## src/rtl/mul4_shift_add_pkg.sv

```systemverilog
// Shared types and constants for the 4x4 shift-add multiplier.
package mul4_shift_add_pkg;
   localparam int OP_W   = 4;
   localparam int PROD_W = 2 * OP_W;
   localparam int STEPS  = 4;

   typedef enum logic [1:0] {
      IDLE = 2'd0,
      RUN  = 2'd1,
      DONE = 2'd2
   } state_t;
endpackage

```

## src/rtl/mul4_shift_add_adder.sv

```systemverilog
// 4-bit ripple-carry adder with carry-in, carry-out and signed overflow flag.
// Purely combinational, zero latency; no flow control.
module ripple_adder4 (
   input  logic [3:0] n1,
   input  logic [3:0] n2,
   input  logic       Ci,
   output logic [3:0] s,
   output logic       Co,
   output logic       Overflow
);
   logic [4:0] c;

   assign c[0] = Ci;

   for (genvar i = 0; i < 4; i++) begin : g_bit
      assign s[i]   = n1[i] ^ n2[i] ^ c[i];
      assign c[i+1] = (n1[i] & n2[i]) | (c[i] & (n1[i] ^ n2[i]));
   end

   assign Co       = c[4];
   assign Overflow = c[3] ^ c[4];
endmodule

```

## src/rtl/mul4_shift_add.sv

```systemverilog
// Sequential 4x4 unsigned multiplier: one add-and-shift per RUN cycle.
// Latency 5 cycles start->done; start is ignored while busy, accepted in IDLE or DONE.
module mul4_shift_add
   import mul4_shift_add_pkg::*;
(
   input  logic              clk,
   input  logic              rst,
   input  logic              start,
   input  logic [OP_W-1:0]   a,
   input  logic [OP_W-1:0]   b,
   output logic [PROD_W-1:0] p,
   output logic              busy,
   output logic              done,
   output logic              zero
);
   localparam logic [1:0] LAST_STEP = 2'(STEPS - 1);

   state_t            state;
   logic [1:0]        step;
   logic [OP_W-1:0]   mcand;
   logic [OP_W-1:0]   acc_hi;
   logic [OP_W-1:0]   acc_lo;
   logic [OP_W-1:0]   addend;
   logic [OP_W-1:0]   sum;
   logic              carry;
   logic              ovf_unused;
   logic [PROD_W-1:0] shifted;
   logic              accept;

   assign addend  = acc_lo[0] ? mcand : '0;
   // Carry lands in the top bit of the shifted accumulator, so it is never dropped.
   assign shifted = {carry, sum, acc_lo[OP_W-1:1]};
   assign accept  = start && ((state == IDLE) || (state == DONE));

   ripple_adder4 u_adder (
      .n1       (acc_hi),
      .n2       (addend),
      .Ci       (1'b0),
      .s        (sum),
      .Co       (carry),
      .Overflow (ovf_unused)
   );

   always_ff @(posedge clk) begin
      if (rst) begin
         state  <= IDLE;
         step   <= '0;
         mcand  <= '0;
         acc_hi <= '0;
         acc_lo <= '0;
         p      <= '0;
         zero   <= 1'b1;
         busy   <= 1'b0;
         done   <= 1'b0;
      end else if (accept) begin
         state  <= RUN;
         step   <= '0;
         mcand  <= a;
         acc_hi <= '0;
         acc_lo <= b;
         p      <= '0;
         zero   <= 1'b1;
         busy   <= 1'b1;
         done   <= 1'b0;
      end else begin
         done <= 1'b0;
         case (state)
            RUN: begin
               {acc_hi, acc_lo} <= shifted;
               step             <= step + 2'd1;
               if (step == LAST_STEP) begin
                  state <= DONE;
                  busy  <= 1'b0;
                  done  <= 1'b1;
                  p     <= shifted;
                  zero  <= (shifted == '0);
               end
            end
            DONE:    state <= IDLE;
            IDLE:    state <= IDLE;
            default: begin
               state <= IDLE;
               busy  <= 1'b0;
            end
         endcase
      end
   end
endmodule

```

## config.mk

```make
export PLATFORM = ihp-sg13g2
export DESIGN_NAME = mul4_shift_add
export DESIGN_NICKNAME = d
export VERILOG_FILES = /design/src/rtl/mul4_shift_add_pkg.sv /design/src/rtl/mul4_shift_add_adder.sv /design/src/rtl/mul4_shift_add.sv
export SDC_FILE = /design/constraint.sdc
export NUM_CORES = 1
export LEC_CHECK = 0
export ABC_AREA = 1
export BUFFER_PORTS_ARGS = -buffer_cell sg13g2_buf_2
export CAP_MARGIN = 5
export CORE_AREA = 22 22 93 96
export DETAILED_ROUTE_END_ITERATION = 10
export DIE_AREA = 0 0 115 118
export HOLD_SLACK_MARGIN = 0.03
export PLACE_DENSITY = 0.7
export SLEW_MARGIN = 20
export SYNTH_ARGS = -nofsm -noshare
export SYNTH_HDL_FRONTEND = slang
export SYNTH_SLANG_ARGS = --single-unit
```

## constraint.sdc

```tcl
create_clock -name clk -period 1.5 [get_ports clk]
set_input_delay 0.075 -clock clk [delete_from_list [all_inputs] [get_ports clk]]
set_output_delay 0.075 -clock clk [all_outputs]
set_load 0.01 [all_outputs]
```

## ihp-sg13g2_excerpts/config.mk

```make
# Excerpt of ihp-sg13g2/config.mk
# The design's config.mk overrides what is set with ?=.
export DONT_USE_CELLS += \
sg13g2_lgcp_1 \
sg13g2_sighold \
sg13g2_slgcp_1 \
sg13g2_dfrbp_2
export CORE_MARGIN ?= 17.5
export PLACE_DENSITY ?= 0.65
export MIN_ROUTING_LAYER    ?= Metal2
export MAX_ROUTING_LAYER    ?= Metal5
```

## ihp-sg13g2_excerpts/tech.lef

```lef
# Excerpt of ihp-sg13g2/lef/sg13g2_tech.lef
LAYER Metal2
  TYPE ROUTING ;
  DIRECTION VERTICAL ;
  PITCH 0.48 ;
  WIDTH 0.20 ;
END Metal2
LAYER Metal3
  TYPE ROUTING ;
  DIRECTION HORIZONTAL ;
  PITCH 0.42 ;
  WIDTH 0.20 ;
END Metal3
LAYER Metal4
  TYPE ROUTING ;
  DIRECTION VERTICAL ;
  PITCH 0.48 ;
  WIDTH 0.20 ;
END Metal4
LAYER Metal5
  TYPE ROUTING ;
  DIRECTION HORIZONTAL ;
  PITCH 0.42 ;
  WIDTH 0.20 ;
END Metal5
# Excerpt of ihp-sg13g2/lef/sg13g2_stdcell.lef
SITE CoreSite
  CLASS CORE ;
  SIZE 0.48 BY 3.78 ;
END CoreSite
```

## ihp-sg13g2_excerpts/setRC.tcl

```tcl
# Excerpt of ihp-sg13g2/setRC.tcl
# Resistance in kohm and capacitance in pF, per um of wire. Final timing uses extracted values instead.
set_layer_rc -layer Metal2 -resistance 2.53519E-03 -capacitance 1.69121E-04
set_layer_rc -layer Metal3 -resistance 1.54329E-03 -capacitance 1.82832E-04
set_layer_rc -layer Metal4 -resistance 6.31424E-04 -capacitance 1.66454E-04
set_layer_rc -layer Metal5 -resistance 6.84051E-04 -capacitance 8.57431E-05
set_wire_rc -signal -resistance 2.07259E-03 -capacitance 1.73072E-04
set_wire_rc -clock -resistance 2.48603E-03 -capacitance 1.44812E-04
```

## ihp-sg13g2_excerpts/cells.lib

```liberty
/* Excerpt of the cell library that the flow read, with its values unchanged. Cells: for some kinds
   of gate, the type with the most instances after synthesis (run 1). Some cells of the worst setup
   path after layout (run 1) are included. Some of that path's arcs have their delay table, with
   only the index points near the path's slews and loads. Where several tables fit an arc's edges,
   the slowest sets its delay; tables that set no delay on this path are left out. Everything else
   is left out. */
/* ihp-sg13g2/lib/sg13g2_stdcell_typ_1p20V_25C.lib */
library (sg13g2_stdcell_typ_1p20V_25C) {
  delay_model : table_lookup;
  capacitive_load_unit (1,pf);
  leakage_power_unit : "1pW";
  time_unit : "1ns";
  voltage_unit : "1V";
  input_threshold_pct_fall : 50;
  input_threshold_pct_rise : 50;
  nom_temperature : 25;
  nom_voltage : 1.2;
  output_threshold_pct_fall : 50;
  output_threshold_pct_rise : 50;
  slew_lower_threshold_pct_fall : 20;
  slew_lower_threshold_pct_rise : 20;
  slew_upper_threshold_pct_fall : 80;
  slew_upper_threshold_pct_rise : 80;
  operating_conditions (sg13g2_stdcell_typ_1p20V_25C) {
    process : 1;
    temperature : 25;
    voltage : 1.2;
  }
  lu_table_template (TIMING_DELAY_7x7ds1) {
    variable_1 : input_net_transition;
    variable_2 : total_output_net_capacitance;
  }
  cell (sg13g2_a21oi_1) {
    area : 9.072;
    cell_leakage_power : 114.477;
    pin (Y) {
      direction : "output";
      function : "!((A1*A2)+B1)";
      max_capacitance : 0.3;
      timing () {
        related_pin : "B1";
        timing_sense : negative_unate;
        timing_type : combinational;
        when : "(A1 * !A2)";
        cell_rise (TIMING_DELAY_7x7ds1) {
          index_1 ("0.0186, 0.0966, 0.174");
          index_2 ("0.001, 0.0234, 0.039");
          values ( \
            "0.0442518, 0.177882, 0.26846", \
            "0.0714742, 0.213119, 0.303945", \
            "0.0880628, 0.246723, 0.338496" \
          );
        }
      }
    }
    pin (A1) {
      direction : "input";
      capacitance : 0.00301392;
      rise_capacitance : 0.00298592;
      fall_capacitance : 0.00304192;
    }
    pin (A2) {
      direction : "input";
      capacitance : 0.00304949;
      rise_capacitance : 0.00309582;
      fall_capacitance : 0.00300316;
    }
    pin (B1) {
      direction : "input";
      capacitance : 0.00287829;
      rise_capacitance : 0.0029488;
      fall_capacitance : 0.00280779;
    }
  }
  cell (sg13g2_buf_1) {
    area : 7.2576;
    pin (X) {
      direction : "output";
      function : "A";
      max_capacitance : 0.3;
      timing () {
        related_pin : "A";
        timing_sense : positive_unate;
        timing_type : combinational;
        cell_rise (TIMING_DELAY_7x7ds1) {
          index_1 ("0.174, 0.3294");
          index_2 ("0.0234, 0.039");
          values ( \
            "0.170779, 0.214343", \
            "0.202704, 0.246186" \
          );
        }
      }
    }
    pin (A) {
      direction : "input";
      capacitance : 0.00226339;
      rise_capacitance : 0.00229273;
      fall_capacitance : 0.00223405;
    }
  }
  cell (sg13g2_dfrbpq_1) {
    area : 48.9888;
    cell_leakage_power : 510.516;
    pin (Q) {
      direction : "output";
      function : "IQ";
      max_capacitance : 0.3;
      timing () {
        related_pin : "CLK";
        timing_sense : non_unate;
        timing_type : rising_edge;
        cell_rise (TIMING_DELAY_7x7ds1) {
          index_1 ("0.0186, 0.0966");
          index_2 ("0.001, 0.0234");
          values ( \
            "0.156312, 0.221556", \
            "0.193883, 0.259702" \
          );
        }
      }
    }
    pin (CLK) {
      direction : "input";
      capacitance : 0.00276968;
      rise_capacitance : 0.00296935;
      fall_capacitance : 0.00253673;
    }
    pin (D) {
      direction : "input";
      capacitance : 0.00141962;
      rise_capacitance : 0.00140953;
      fall_capacitance : 0.00142972;
    }
    pin (RESET_B) {
      direction : "input";
      capacitance : 0.00508666;
      rise_capacitance : 0.00509659;
      fall_capacitance : 0.00507838;
    }
    ff (IQ,IQN) {
      clear : "RESET_B'";
      clocked_on : "CLK";
      next_state : "D";
    }
  }
  cell (sg13g2_inv_1) {
    area : 5.4432;
    cell_leakage_power : 63.0032;
    pin (Y) {
      direction : "output";
      function : "!(A)";
      max_capacitance : 0.3;
      timing () {
        related_pin : "A";
        timing_sense : negative_unate;
        timing_type : combinational;
        cell_fall (TIMING_DELAY_7x7ds1) {
          index_1 ("0.0186, 0.0966");
          index_2 ("0.001, 0.0234, 0.039");
          values ( \
            "0.0198838, 0.0721482, 0.106608", \
            "0.0396842, 0.11785, 0.155482" \
          );
        }
      }
    }
    pin (A) {
      direction : "input";
      capacitance : 0.00286745;
      rise_capacitance : 0.0029192;
      fall_capacitance : 0.00281571;
    }
  }
  cell (sg13g2_nand2_1) {
    area : 7.2576;
    cell_leakage_power : 81.2456;
    pin (Y) {
      direction : "output";
      function : "!(A*B)";
      max_capacitance : 0.3;
    }
    pin (A) {
      direction : "input";
      capacitance : 0.00288593;
      rise_capacitance : 0.00292764;
      fall_capacitance : 0.00284422;
    }
    pin (B) {
      direction : "input";
      capacitance : 0.00297812;
      rise_capacitance : 0.00309603;
      fall_capacitance : 0.0028602;
    }
  }
  cell (sg13g2_o21ai_1) {
    area : 9.072;
    pin (Y) {
      direction : "output";
      function : "!((A1+A2)*B1)";
      max_capacitance : 0.3;
      timing () {
        related_pin : "B1";
        timing_sense : negative_unate;
        timing_type : combinational;
        when : "(!A1 * A2)";
        cell_fall (TIMING_DELAY_7x7ds1) {
          index_1 ("0.0186, 0.0966, 0.174");
          index_2 ("0.001, 0.0234, 0.039");
          values ( \
            "0.0305325, 0.125421, 0.189685", \
            "0.0513187, 0.164905, 0.230136", \
            "0.0623565, 0.198658, 0.268314" \
          );
        }
      }
    }
    pin (A1) {
      direction : "input";
      capacitance : 0.00337155;
      rise_capacitance : 0.00346418;
      fall_capacitance : 0.00327892;
    }
    pin (A2) {
      direction : "input";
      capacitance : 0.0033406;
      rise_capacitance : 0.00352754;
      fall_capacitance : 0.00315366;
    }
    pin (B1) {
      direction : "input";
      capacitance : 0.00320963;
      rise_capacitance : 0.00329962;
      fall_capacitance : 0.00311964;
    }
  }
}
```

Word level (Yosys, flattened, before mapping)
Cells that the tools add are included.

Equal/unequal tests: 5. Bitwise gates (word level): 18. Add/subtract/negate cells: 1. Mux-type cells: 10. Reduce and logical (&&, ||, !) cells: 10.

Operators with widths (count): $mux 4 (3); $logic_not 8->1 (1); $and 1x1->1 (7); $xor 1x1->1 (7); $mux 1 (6); $eq 2x2->1 const B (2); $reduce_and 2->1 (2); $reduce_or 2->1 (2); $ne 3x3->1 const B (1); $or 1x1->1 (3); $reduce_or 3->1 (1); $add 2x1->2 const B (1); $eq 2x1->1 const B (1); $logic_not 2->1 (1); $ne 2x1->1 const B (1); $pmux 1 s2 (1); $reduce_bool 2->1 (1); $logic_and 1x1->1 (1); $logic_or 1x1->1 (1); $not 1->1 (1).

Register bits after elaboration: 27.

Longest topological paths before layout
Gate-level depths: netlist (run 1).

Word-level depth: 9. Depth in mapped cells: 11.

Cells and area by module
Synthesis (run 1) repeated with hierarchy kept, for this count alone.

Cells, all modules: 187. Area, all modules: 2614.6 µm².

By module, submodules not included: mul4_shift_add (seq. area each 1322.7 µm², area an instance 2344.2 µm², instances 1, cells each 157); ripple_adder4 (seq. area each 0.0 µm², area an instance 270.3 µm², instances 1, cells each 30).

Least setup slack after synthesis (run 1)
OpenSTA, ideal clock, no wires.

Path kind: reg-to-reg. From: register state[0]. To: register zero. Library setup time: 119 ps. Arrival: 757 ps. Cell stages (with the launch flop): 9. Buffers on the path: 0. Setup slack: 624 ps. Path through: dfrbpq_1 inv_4 nor2_2 inv_1 nor2_2 inv_2 nor2_2 nand4_1 nand2_1.

Cells in the longest elaborated chain, start to end: 4. Elaborated cells on any way between the ends: 7.

RTL lines: start: declaration (line mul4_shift_add.sv:18) `state_t state;`; start signal: assignment (line mul4_shift_add.sv:46) `state <= IDLE;`; start signal: assignment (line mul4_shift_add.sv:56) `state <= RUN;`; start signal: assignment (line mul4_shift_add.sv:72) `state <= DONE;`; $eq 2x2->1 or $logic_not 2->1 (tied branches) (line mul4_shift_add.sv:33) `assign accept = start && ((state == IDLE) || (state == DONE));`; $logic_or 1x1->1 (line mul4_shift_add.sv:33); $logic_and 1x1->1 (line mul4_shift_add.sv:33); $reduce_or 2->1 (no source line); end signal: assignment (line mul4_shift_add.sv:76) `zero <= (shifted == '0);`; end: declaration (line mul4_shift_add.sv:14) `output logic zero`.

Several ways; a longest one is shown, not always the timed one. A chain may end at the register's enable or synchronous reset.

Final worst setup path (run 1)
From: register state[0]. To: register p[2].

Cells in the longest elaborated chain, start to end: 4. Elaborated cells on any way between the ends: 7.

RTL lines: $eq 2x2->1 or $logic_not 2->1 (tied branches) (line mul4_shift_add.sv:33); $logic_or 1x1->1 (line mul4_shift_add.sv:33); $logic_and 1x1->1 (line mul4_shift_add.sv:33); $reduce_or 2->1 (no source line); end signal: assignment (line mul4_shift_add.sv:75) `p <= shifted;`; end: declaration (line mul4_shift_add.sv:11) `output logic [PROD_W-1:0] p,`.

Several ways; a longest one is shown, not always the timed one.

The excerpt's cells in the synthesized netlist (run 1)
Cells by type: dfrbpq_1 (count 27, area of all instances 1322.7 µm²); nand2_1 (count 23, area of all instances 166.9 µm²); a21oi_1 (count 19, area of all instances 172.4 µm²); inv_1 (count 19, area of all instances 103.4 µm²); o21ai_1 (count 18, area of all instances 163.3 µm²); buf_1 (count 2, area of all instances 14.5 µm²); other types (20) (count 50, area of all instances 477.1 µm²); total (count 158, area of all instances 2420.4 µm²).

Cell delays on the worst setup path of the routed design (run 1)
Extracted parasitics: loads include the wires, and delays are computed at the effective capacitance, not at the whole load.

Path kind: reg-to-reg. Launch clock arrival: 0.1946 ns.

Arc by arc: dfrbpq_1 (pins CLK to Q, transitions rise to rise, wire delay to the input 0.0000 ns, slew at the input 0.0479 ns, load capacitance 0.0161 pF, arc delay 0.2146 ns, arrival at the output 0.4091 ns); inv_4 (pins A to Y, transitions rise to fall, wire delay to the input 0.0002 ns, slew at the input 0.0736 ns, load capacitance 0.0223 pF, arc delay 0.0449 ns, arrival at the output 0.4542 ns); nand2_2 (pins A to Y, transitions fall to rise, wire delay to the input 0.0001 ns, slew at the input 0.0313 ns, load capacitance 0.0337 pF, arc delay 0.0734 ns, arrival at the output 0.5278 ns); inv_1 (pins A to Y, transitions rise to fall, wire delay to the input 0.0003 ns, slew at the input 0.0791 ns, load capacitance 0.0231 pF, arc delay 0.1066 ns, arrival at the output 0.6346 ns); nor2_1 (pins B to Y, transitions fall to rise, wire delay to the input 0.0002 ns, slew at the input 0.0851 ns, load capacitance 0.0385 pF, arc delay 0.2851 ns, arrival at the output 0.9199 ns); buf_1 (pins A to X, transitions rise to rise, wire delay to the input 0.0007 ns, slew at the input 0.3259 ns, load capacitance 0.0264 pF, arc delay 0.2100 ns, arrival at the output 1.1306 ns); o21ai_1 (pins B1 to Y, transitions rise to fall, wire delay to the input 0.0003 ns, slew at the input 0.1152 ns, load capacitance 0.0043 pF, arc delay 0.0715 ns, arrival at the output 1.2024 ns); a21oi_1 (pins B1 to Y, transitions fall to rise, wire delay to the input 0.0000 ns, slew at the input 0.0526 ns, load capacitance 0.0045 pF, arc delay 0.0773 ns, arrival at the output 1.2798 ns).

Arrival: 1.2799 ns. Required time: 1.5705 ns. Setup slack: 0.2906 ns.

==> impl_metrics.csv, run 1 <==
group,metric,value,unit
pwr,power_frac_clock,0.196,
yosys,netlist.top_cell.by_area,"dfrbpq_1",
finish,post-route-util,0.564,
placement,dpl.cell_count,206,
pwr,power.total,1.40,mW
clock_network,cts_hold_buffers,0,
placement,hpwl,3.56,mm
clock_network,htree_levels,2,
clock_network,cts_setup_buffers,0,
timing,period_minus_slack,1.21,ns
placement,gp_congestion,0.476,
yosys,netlist_top_cells_area,"dfrbpq_1, a21oi_1, nand2_1",
floorplan,die_x,115,µm
yosys,avgSynthCellArea,15.3,µm²
pwr,intPower,1.17,mW
finish,fillers,305,
timing,rsz0062_at_grt,"false",
yosys,synth_common_cells,"dfrbpq_1, nand2_1, a21oi_1, inv_1, o21ai_1",
clock_network,ctsResizeCount,0,
finish,synthToLayoutAreaGrowth,18.1,%
run_status,outcome,"finished, final reports clean",
pwr,switching_share,0.168,
routing,routedWlPerCell,20.2,µm
clock_network,clock-sinks,27,
grt,grt_usage,0.0484,
grt,antenna_found_initial,0,
clock_network,cts_tree,"built",
timing,setup_viol,0,
pwr,max-vdd-ir-drop,4340,µV
floorplan,fp.dieH,118,µm
timing,drv_fanout,0,
worst_setup_path,crit_path_max_incr_delay,0.29,ns
timing,max_freq,827,MHz
floorplan,rows,19,
finish,layoutNonFillerInstCount,212,
floorplan,core_area,5070,µm²
run,drv_cap,0,
pwr,p_seq_frac,0.727,
clock_network,clkTransAtPathRegs,0.05,ns
grt,grt_pass1_vias,1135,
routing,drc,0,
worst_setup_path,startpoint_type,"register",
routing,viasPerCell,5.39,
routing,initialDrtViolationCount,107,
timing,slew_viol_final,0,
timing,post-route-period-util,0.806,
finish,final_nets,224,
floorplan,die_area,13600,µm²
min_path,hold_class,"input port to register",
placement,port_buffers,21,
worst_setup_path,crit_chain,"inv_4 -> nand2_2 -> inv_1 -> nor2_1 -> buf_1 -> o21ai_1 -> a21oi_1",
timing,fin_skew,0.00340,ns
grt,grt_overflow,0,
pwr,power_leakage,145,nW
worst_setup_path,crit_fanout,8,
worst_setup_path,cpMaxStageDelayCell,"nor2_1",
yosys,ys_seq_area_frac,0.546,
yosys,syn_inst,158,
worst_setup_path,cp.arrival,1.28,ns
yosys,yosysMostFrequentCell,"dfrbpq_1",
worst_setup_path,worstPathRequired,1.57,ns
pwr,powerDensity,490,nW/µm²
worst_setup_path,crit_path_end_kind,"register",
yosys,ys_ff_latch,27,
yosys,yosysWarnings,1,
timing,max-slew-margin-rel,0.870,
finish,diodes,0,
pwr,power.net_switching,235,µW
clock_network,clock_path_buffers,2,
clock_network,root_buffer,"buf_4",
timing,setup_tns,0,ns
yosys,synth_flop_cell,"dfrbpq_1",
grt,grt_pass1_wl,6.93,mm
pwr,combPwrFrac,0.077,
routing,antenna_left,0,
routing,dr.pass1.iters,4,
yosys,synth_cell_types,26,
grt,grt_max_degree,9,
clock_network,cts-buffers-inserted,5,
routing,finalWirelength,4.28,mm
floorplan,start_util,0.478,
finish,drive_gt1_frac,0.160,
floorplan,ios,22,
routing,dr_total_vias,1143,
yosys,synth_top_area_share,0.546,
worst_setup_path,critical_path_class,"register to register",
timing,hold_violations,0,
clock_network,clk_latency,0.20,ns
floorplan,taps,0,
yosys,synth_area,2420,µm²
timing,worstMarginPinSlew,0.326,ns
==> final timing paths <==
check	from	end	depth (start not counted)	slack, ns
worst min-delay path	rst	busy	2	0.04
worst min register to register	busy	busy	2	0.31
worst max-delay path	state[0]	p[2]	7	0.29
worst max register to register	state[0]	p[2]	7	0.29
==> through the flow <==
step | area, µm² | worst slack, ns | hold WS (ns)
after floorplan | 2610 | 0.624 | 0.128
after global placement | 2780 | 0.355 | 0.253
after detailed placement | 2780 | 0.319 | 0.250
after CTS | 2860 | 0.295 | 0.0372
after global routing | 2860 | 0.184 | 0.0435
final | 2860 | 0.291 | 0.0380
==> metal layers <==
metal   part of all wire  up-vias  wire (µm)  track usage
Metal1                 -      619          -            -
Metal4             0.050        0        215      0.00315
Metal2              0.60      490       2550        0.140
Metal5                 0        -          0            0
Metal3              0.35       34       1520       0.0595
==> cells in the final DEF (no fill, tap or decap) <==
| master | netlist | final |
|---|---|---|
| dfrbpq_1 | 27 | 27 |
| nand2_2 | 2 | 2 |
| nand4_1 | 1 | 1 |
| a21o_1 | 1 | 1 |
| nor4_1 | 1 | 1 |
| nor2b_1 | 1 | 1 |
| a221oi_1 | 1 | 1 |
| buf_4 | 1 | 5 |
| nand2_1 | 23 | 23 |
| buf_1 | 2 | 6 |
| nand2b_1 | 1 | 1 |
| inv_1 | 19 | 20 |
| tiehi | 1 | 27 |
| and2_1 | 1 | 1 |
| a21oi_1 | 19 | 19 |
| xnor2_1 | 1 | 1 |
| nand3_1 | 5 | 5 |
| o21ai_1 | 18 | 18 |
| a22oi_1 | 1 | 1 |
| inv_2 | 1 | 1 |
| nor3_1 | 10 | 10 |
| inv_4 | 1 | 1 |
| nor2_2 | 4 | 4 |
| nor2_1 | 14 | 14 |
| buf_2 | 1 | 21 |
==> final cells by class <==
cell class | instances | area (µm²) | share of cell area
clock buffers | 5 | 72.6 | 0.0254
inverters | 21 | 122 | 0.0425
flip-flops and latches | 27 | 1320 | 0.463
clock inverters | 1 | 5.44 | 0.00190
multi-input cells | 104 | 907 | 0.317
tie cells | 27 | 196 | 0.0685
repair buffers | 27 | 234 | 0.0819
==> registers in the layout (all words and copies together) (netlist names) <==
signal / cells
p: 8
acc_hi: 4
acc_lo: 4
mcand: 4
state: 2
step: 2
busy: 1
done: 1
zero: 1
==> power by group through the flow <==
| stage | Clock (mW) | Sequential, mW | Combinational, mW |
|---|---|---|---|
| detailed placement | 0 | 1.03 | 0.106 |
| CTS | 0.285 | 1.02 | 0.106 |
| floorplan | 0 | 1.03 | 0.0805 |
| global route | 0.307 | 1.02 | 0.124 |
| global placement | 0 | 1.03 | 0.103 |
| finish | 0.274 | 1.02 | 0.108 |
==> critical path: cells and delay by family (launching register included) <==
family / cells / cell delay (ns)
AO/OA/AOI/OAI: 2 / 0.15
buffers and inverters: 3 / 0.36
flip-flops: 1 / 0.21
AND/OR/NAND/NOR: 2 / 0.36
==> logic make-up (layout without fill, tap and decap cells) <==
group	count (synthesis)	after routing	synth area share
simple gates	63	63	0.214
compound gates	40	40	0.154
flops	27	27	0.546
buf+inv	26	54	0.0757
other cells	1	27	0.00300
xor+xnor	1	1	0.00600
Power figures use the tool's default switching activity.
==> run 2, diff against run 1 <==
--- a/config.mk
+++ b/config.mk
@@ -5,14 +5,14 @@
 export SDC_FILE = /design/constraint.sdc
 export NUM_CORES = 1
 export LEC_CHECK = 0
-export ABC_AREA = 1
+export ABC_AREA = 0
 export BUFFER_PORTS_ARGS = -buffer_cell sg13g2_buf_2
 export CAP_MARGIN = 5
-export CORE_AREA = 22 22 93 96
+export CORE_AREA = 22 22 94 97
 export DETAILED_ROUTE_END_ITERATION = 10
-export DIE_AREA = 0 0 115 118
+export DIE_AREA = 0 0 116 119
 export HOLD_SLACK_MARGIN = 0.03
-export PLACE_DENSITY = 0.7
+export PLACE_DENSITY = 0.69
 export SLEW_MARGIN = 20
 export SYNTH_ARGS = -nofsm -noshare
 export SYNTH_HDL_FRONTEND = slang
==> constraint.sdc (replaced) <==
create_clock -name clk -period 1.2 [get_ports clk]
set_input_delay 0.06 -clock clk [delete_from_list [all_inputs] [get_ports clk]]
set_output_delay 0.06 -clock clk [all_outputs]
set_load 0.01 [all_outputs]
==> impl_metrics.csv, run 2 <==
group,metric,value,unit
run_status,outcome,"finished, final reports clean",
routing,finalWirelength,4.45,mm
routing,routedWlPerCell,20.8,µm
floorplan,core_area,5140,µm²
timing,period_minus_slack,1.10,ns
floorplan,fp.dieH,119,µm
timing,hold_violations,0,
grt,grt_usage,0.0470,
routing,viasPerCell,5.80,
grt,use_metal3,0.0712,
run,drv_cap,0,
grt,use_metal4,0,
min_path,hold_depth,3,
timing,post-route-period-util,0.914,
yosys,synth_area,2490,µm²
floorplan,rows,19,
timing,fin_skew,0.00310,ns
pwr,power.net_switching,276,µW
finish,largest_reg_flops,8,
timing,setup_viol,0,
yosys,ys_ff_latch,27,
worst_setup_path,crit_fanout,6,
placement,port_buffers,21,
pwr,switching_share,0.159,
routing,dr_total_vias,1241,
grt,grt_pass1_vias,1235,
routing,drc,0,
finish,synthToLayoutAreaGrowth,20.1,%
finish,final_nets,226,
clock_network,cts_setup_buffers,0,
pwr,power.total,1.73,mW
clock_network,clkTransAtPathRegs,0.05,ns
floorplan,die_area,13800,µm²
floorplan,die_x,116,µm
grt,grt_pass1_wl,7.36,mm
grt,grt_overflow,0,
pwr,max-vdd-ir-drop,3690,µV
yosys,ys_seq_area_frac,0.530,
yosys,avgSynthCellArea,16.1,µm²
yosys,synth_top_area_share,0.530,
routing,dr.pass1.iters,4,
finish,drive_gt1_frac,0.145,
yosys,yosysWarnings,1,
timing,fin_hold_ws,0.0382,ns
clock_network,clock-sinks,27,
clock_network,cts_tree,"built",
timing,max-slew-margin-rel,0.880,
floorplan,taps,0,
yosys,synth_flop_cell,"dfrbpq_1",
finish,top_register,"p",
pwr,powerDensity,579,nW/µm²
placement,hpwl,3.64,mm
placement,dpl.cell_count,208,
pwr,intPower,1.46,mW
min_path,holdPathEnd,"mcand[1]",
clock_network,htree_levels,2,
clock_network,clk_latency,0.19,ns
yosys,netlist.top_cell.by_area,"dfrbpq_1",
clock_network,clock_path_buffers,2,
worst_setup_path,rrSetupSlack,0.10,ns
min_path,hold_start,"a[1]",
clock_network,root_buffer,"buf_4",
worst_setup_path,worstPathRequired,1.26,ns
timing,slew_viol_final,0,
worst_setup_path,r2r_cells,6,
placement,place_ws,0.111,ns
timing,max_freq,912,MHz
yosys,netlist_top_cells_area,"dfrbpq_1, nand2_1, nor2_1",
routing,initialDrtViolationCount,93,
worst_setup_path,crit_path_end_kind,"register",
timing,rsz0062_at_grt,"false",
timing,worstMarginPinSlew,0.302,ns
worst_setup_path,startpoint_type,"register",
pwr,power_leakage,145,nW
yosys,syn_inst,155,
yosys,synth_cell_types,29,
pwr,power_frac_clock,0.188,
floorplan,start_util,0.486,
timing,setup_tns,0,ns
worst_setup_path,rr_endpoint,"p[6]",
grt,grt_max_degree,9,
grt,antenna_found_initial,0,
finish,mostFrequentLayoutCells,"dfrbpq_1, tiehi, buf_2, nand2_1, nor2_1",
placement,gp_congestion,0.487,
worst_setup_path,cp.arrival,1.16,ns
pwr,combPwrFrac,0.079,
routing,antenna_left,0,
worst_setup_path,rr_startpoint,"acc_hi[1]",
yosys,synth_common_cells,"dfrbpq_1, nand2_1, nor2_1",
yosys,yosysMostFrequentCell,"dfrbpq_1",
worst_setup_path,critical_path_class,"register to register",
timing,drv_fanout,0,
finish,layoutNonFillerInstCount,214,
grt,grt.busiest_layer,"Metal2",
pwr,p_seq_frac,0.733,
min_path,hold_class,"input port to register",
finish,diodes,0,
grt,grtUsagemetal2,0.124,
timing,setup_slack,0.104,ns
floorplan,ios,22,
clock_network,cts-buffers-inserted,5,
-- run 2: changes by cell type after synthesis, sizes merged, moves of 5 or more --
cell,before,now
nor3,10,5
inv,21,11
o21ai,18,12
a22oi,1,6
a21oi,19,12
-- run 2: power groups by stage --
| stage | combinational, mW | sequential [mW] | clock, mW |
|---|---|---|---|
| floorplan | 0.0927 | 1.28 | 0 |
| global placement | 0.130 | 1.28 | 0 |
| detailed placement | 0.133 | 1.29 | 0 |
| CTS | 0.134 | 1.27 | 0.343 |
| global route | 0.156 | 1.27 | 0.373 |
| finish | 0.137 | 1.27 | 0.326 |
-- run 2: cells by family after synthesis --
group / count (synthesis) / synth area share
compound gates: 37 / 0.152
xor+xnor: 8 / 0.0465
buf+inv: 15 / 0.0378
flops: 27 / 0.530
mux: 1 / 0.00727
other cells: 1 / 0.00291
simple gates: 66 / 0.223
-- run 2: metal layers --
layer   vias up  routed length (µm)
Metal2      550                2380
Metal3       43                1910
Metal4        2                 143
Metal5        -                  10
Metal1      646                   -
-- run 2: timing repair --
item | in CTS | in global routing
endpoints found under the hold margin | 0 | 0
hold buffers | 0 | 0
gates resized for setup | 0 | 2
setup endpoints to repair | 0 | 2
-- run 2: worst max path at each step --
stage / startpoint / to / slack, ns / cells past startpoint
2_1_floorplan: mcand[1] / p[5] / 0.19 / 5
3_3_place_gp: mcand[1] / p[6] / 0.17 / 6
3_5_place_dp: mcand[0] / p[6] / 0.11 / 6
4_1_cts: mcand[0] / p[6] / 0.09 / 6
5_1_grt: acc_hi[1] / p[6] / 0.02 / 5
6_report: acc_hi[1] / p[6] / 0.10 / 6
-- run 2: layout make-up --
class | instances | area [µm²]
Clock buffer | 5 | 72.6
Tie cell | 27 | 196
Fill cell | 286 | 2140
Clock inverter | 1 | 5.44
Multi-Input combinational cell | 112 | 1070
Inverter | 11 | 61.7
Sequential cell | 27 | 1320
Timing Repair Buffer | 31 | 265
-- run 2: worst max-delay path: stages (launching register included) --
cell and delay (ns):
dfrbpq_1 0.23, a22oi_1 0.14, o21ai_1 0.16, buf_2 0.14, nand3_1 0.10, xnor2_1 0.12, o21ai_1 0.08
-- run 2: stage by stage --
stage,utilization,cell area [µm²]
after CTS,0.582,2990
after detailed placement,0.567,2910
after global routing,0.584,3000
final,0.584,3000
after global placement,0.567,2910
after floorplan,-,2680
==> run 3, diff against run 2 <==
--- a/config.mk
+++ b/config.mk
@@ -9,6 +9,7 @@
 export BUFFER_PORTS_ARGS = -buffer_cell sg13g2_buf_2
 export CAP_MARGIN = 5
 export CORE_AREA = 22 22 94 97
+export CTS_CLUSTER_DIAMETER = 200
 export DETAILED_ROUTE_END_ITERATION = 10
 export DIE_AREA = 0 0 116 119
 export HOLD_SLACK_MARGIN = 0.03
==> constraint.sdc (replaced) <==
create_clock -name clk -period 1.3 [get_ports clk]
set_input_delay 0.065 -clock clk [delete_from_list [all_inputs] [get_ports clk]]
set_output_delay 0.065 -clock clk [all_outputs]
set_load 0.01 [all_outputs]
==> impl_metrics.csv, run 3 (synthesis results as in run 2) <==
group,metric,value,unit
finish,layoutNonFillerInstCount,215,
timing,hold_violations,0,
timing,slew_viol_final,0,
pwr,p_seq_frac,0.725,
clock_network,cts_tree,"built",
routing,routedWlPerCell,20.1,µm
placement,hpwl,3.40,mm
routing,finalWirelength,4.33,mm
routing,drc,0,
placement,dpl_cell_area,2890,µm²
finish,largest_reg_flops,8,
grt,use_metal4,0,
routing,dr.pass1.iters,3,
clock_network,clkTransAtPathRegs,0.05,ns
timing,setup_viol,0,
finish,final_cell_area,3030,µm²
finish,synthToLayoutAreaGrowth,21.3,%
routing,viasPerCell,5.35,
timing,rsz0062_at_grt,"false",
pwr,powerDensity,534,nW/µm²
timing,worstMarginPinSlew,0.352,ns
worst_setup_path,critical_path_class,"register to register",
clock_network,clock_path_buffers,2,
worst_setup_path,crit_fanout,6,
clock_network,clock-sinks,27,
grt,grt_max_degree,9,
worst_setup_path,crit_path_max_incr_delay,0.21,ns
pwr,intPower,1.35,mW
worst_setup_path,cp.arrival,1.19,ns
worst_setup_path,crit_chain,"nand2b_1 -> nor2_1 -> nand2b_2 -> inv_2 -> nand4_1 -> nand3_1",
pwr,power_leakage,143,nW
floorplan,die_x,116,µm
floorplan,rows,19,
grt,use_metal3,0.0690,
finish,post-route-util,0.589,
pwr,switching_share,0.165,
grt,grtUsagemetal2,0.118,
grt,grt.busiest_layer,"Metal2",
floorplan,start_util,0.486,
grt,antenna_found_initial,0,
worst_setup_path,r2r_cells,6,
finish,drive_gt1_frac,0.144,
placement,dpl.cell_count,204,
grt,grt_pass1_vias,1193,
timing,max_freq,894,MHz
floorplan,die_area,13800,µm²
worst_setup_path,rrSetupSlack,0.18,ns
timing,setup_tns,0,ns
clock_network,root_buffer,"buf_4",
run,drv_cap,0,
placement,gp_congestion,0.492,
clock_network,htree_levels,2,
worst_setup_path,worstPathRequired,1.38,ns
floorplan,ios,22,
pwr,max-vdd-ir-drop,3310,µV
clock_network,cts-buffers-inserted,5,
grt,grt_overflow,0,
grt,grt_usage,0.0450,
pwr,combPwrFrac,0.079,
timing,post-route-period-util,0.860,
worst_setup_path,startpoint_type,"register",
finish,top_register,"p",
routing,initialDrtViolationCount,48,
floorplan,core_area,5140,µm²
run_status,outcome,"finished, final reports clean",
floorplan,fp.dieH,119,µm
grt,grt_pass1_wl,6.96,mm
timing,period_minus_slack,1.12,ns
timing,drv_fanout,0,
timing,fin_skew,0.00407,ns
finish,mostFrequentLayoutCells,"dfrbpq_1, tiehi, buf_2, nand2_1, nor2_1",
min_path,hold_class,"input port to register",
timing,max-slew-margin-rel,0.860,
floorplan,taps,0,
pwr,power.net_switching,266,µW
finish,diodes,0,
finish,final_nets,227,
routing,antenna_left,0,
worst_setup_path,crit_path_end_kind,"register",
routing,dr_total_vias,1150,
pwr,power_frac_clock,0.196,
min_path,hold_depth,3,
worst_setup_path,cpMaxStageDelayCell,"dfrbpq_1",
clock_network,clk_latency,0.20,ns
placement,port_buffers,21,
==> run 3: cell count changes in the layout (fill, tap and decap cells not counted) <==
cell	previous run	this run
dlygate4sd3_1	0	2
nor2_1	17	18
nor2_2	1	0
buf_1	9	7
buf_4	5	6
==> run 3: path summary, 6_finish.rpt <==
check            from        to
min reg2reg      p[6]      p[6]
min              a[2]  mcand[2]
max          state[0]      p[7]
max reg2reg  state[0]      p[7]
==> run 3: final cells by class <==
| type | instances | area [µm²] |
|---|---|---|
| clock inverter | 1 | 5.44 |
| clock buffer | 5 | 72.6 |
| inverter | 11 | 61.7 |
| fill | 290 | 2110 |
| timing repair buffer | 32 | 298 |
| tie | 27 | 196 |
| multi-input combinational | 112 | 1070 |
| sequential | 27 | 1320 |
==> run 3: metal layers <==
layer   routed length (µm)  vias up
Metal4                  46        0
Metal5                   0        -
Metal2                2400      495
Metal1                   -      645
Metal3                1880       10
==> run 3: timing repair <==
item	CTS	global route
endpoints found under the setup margin	0	2
resized for setup	0	0
hold buffers	1	1
hold endpoints to repair	1	1
setup buffers	0	3
==> run 3: critical path, delay by kind of cell (launching register included) <==
family	cells	cell delay, ns
AND/OR/NAND/NOR	5	0.68
flip-flops	1	0.21
buffers and inverters	1	0.11
==> run 3: power by group through the flow <==
stage | Sequential [mW] | Combinational (mW) | Clock, mW
after floorplan | 1.18 | 0.0856 | 0
after global placement | 1.19 | 0.118 | 0
after detailed placement | 1.19 | 0.120 | 0
after CTS | 1.17 | 0.123 | 0.324
after global routing | 1.17 | 0.145 | 0.354
final | 1.17 | 0.127 | 0.317
==> run 3: stage by stage <==
stage,setup WS (ns),power (mW),hold slack [ns]
3_5_place_dp,0.146,1.31,0.239
2_1_floorplan,0.289,1.27,0.171
4_1_cts,0.123,1.62,0.0337
6_report,0.182,1.62,0.0362
5_1_grt,0.0160,1.67,0.0411
3_3_place_gp,0.204,1.30,0.236
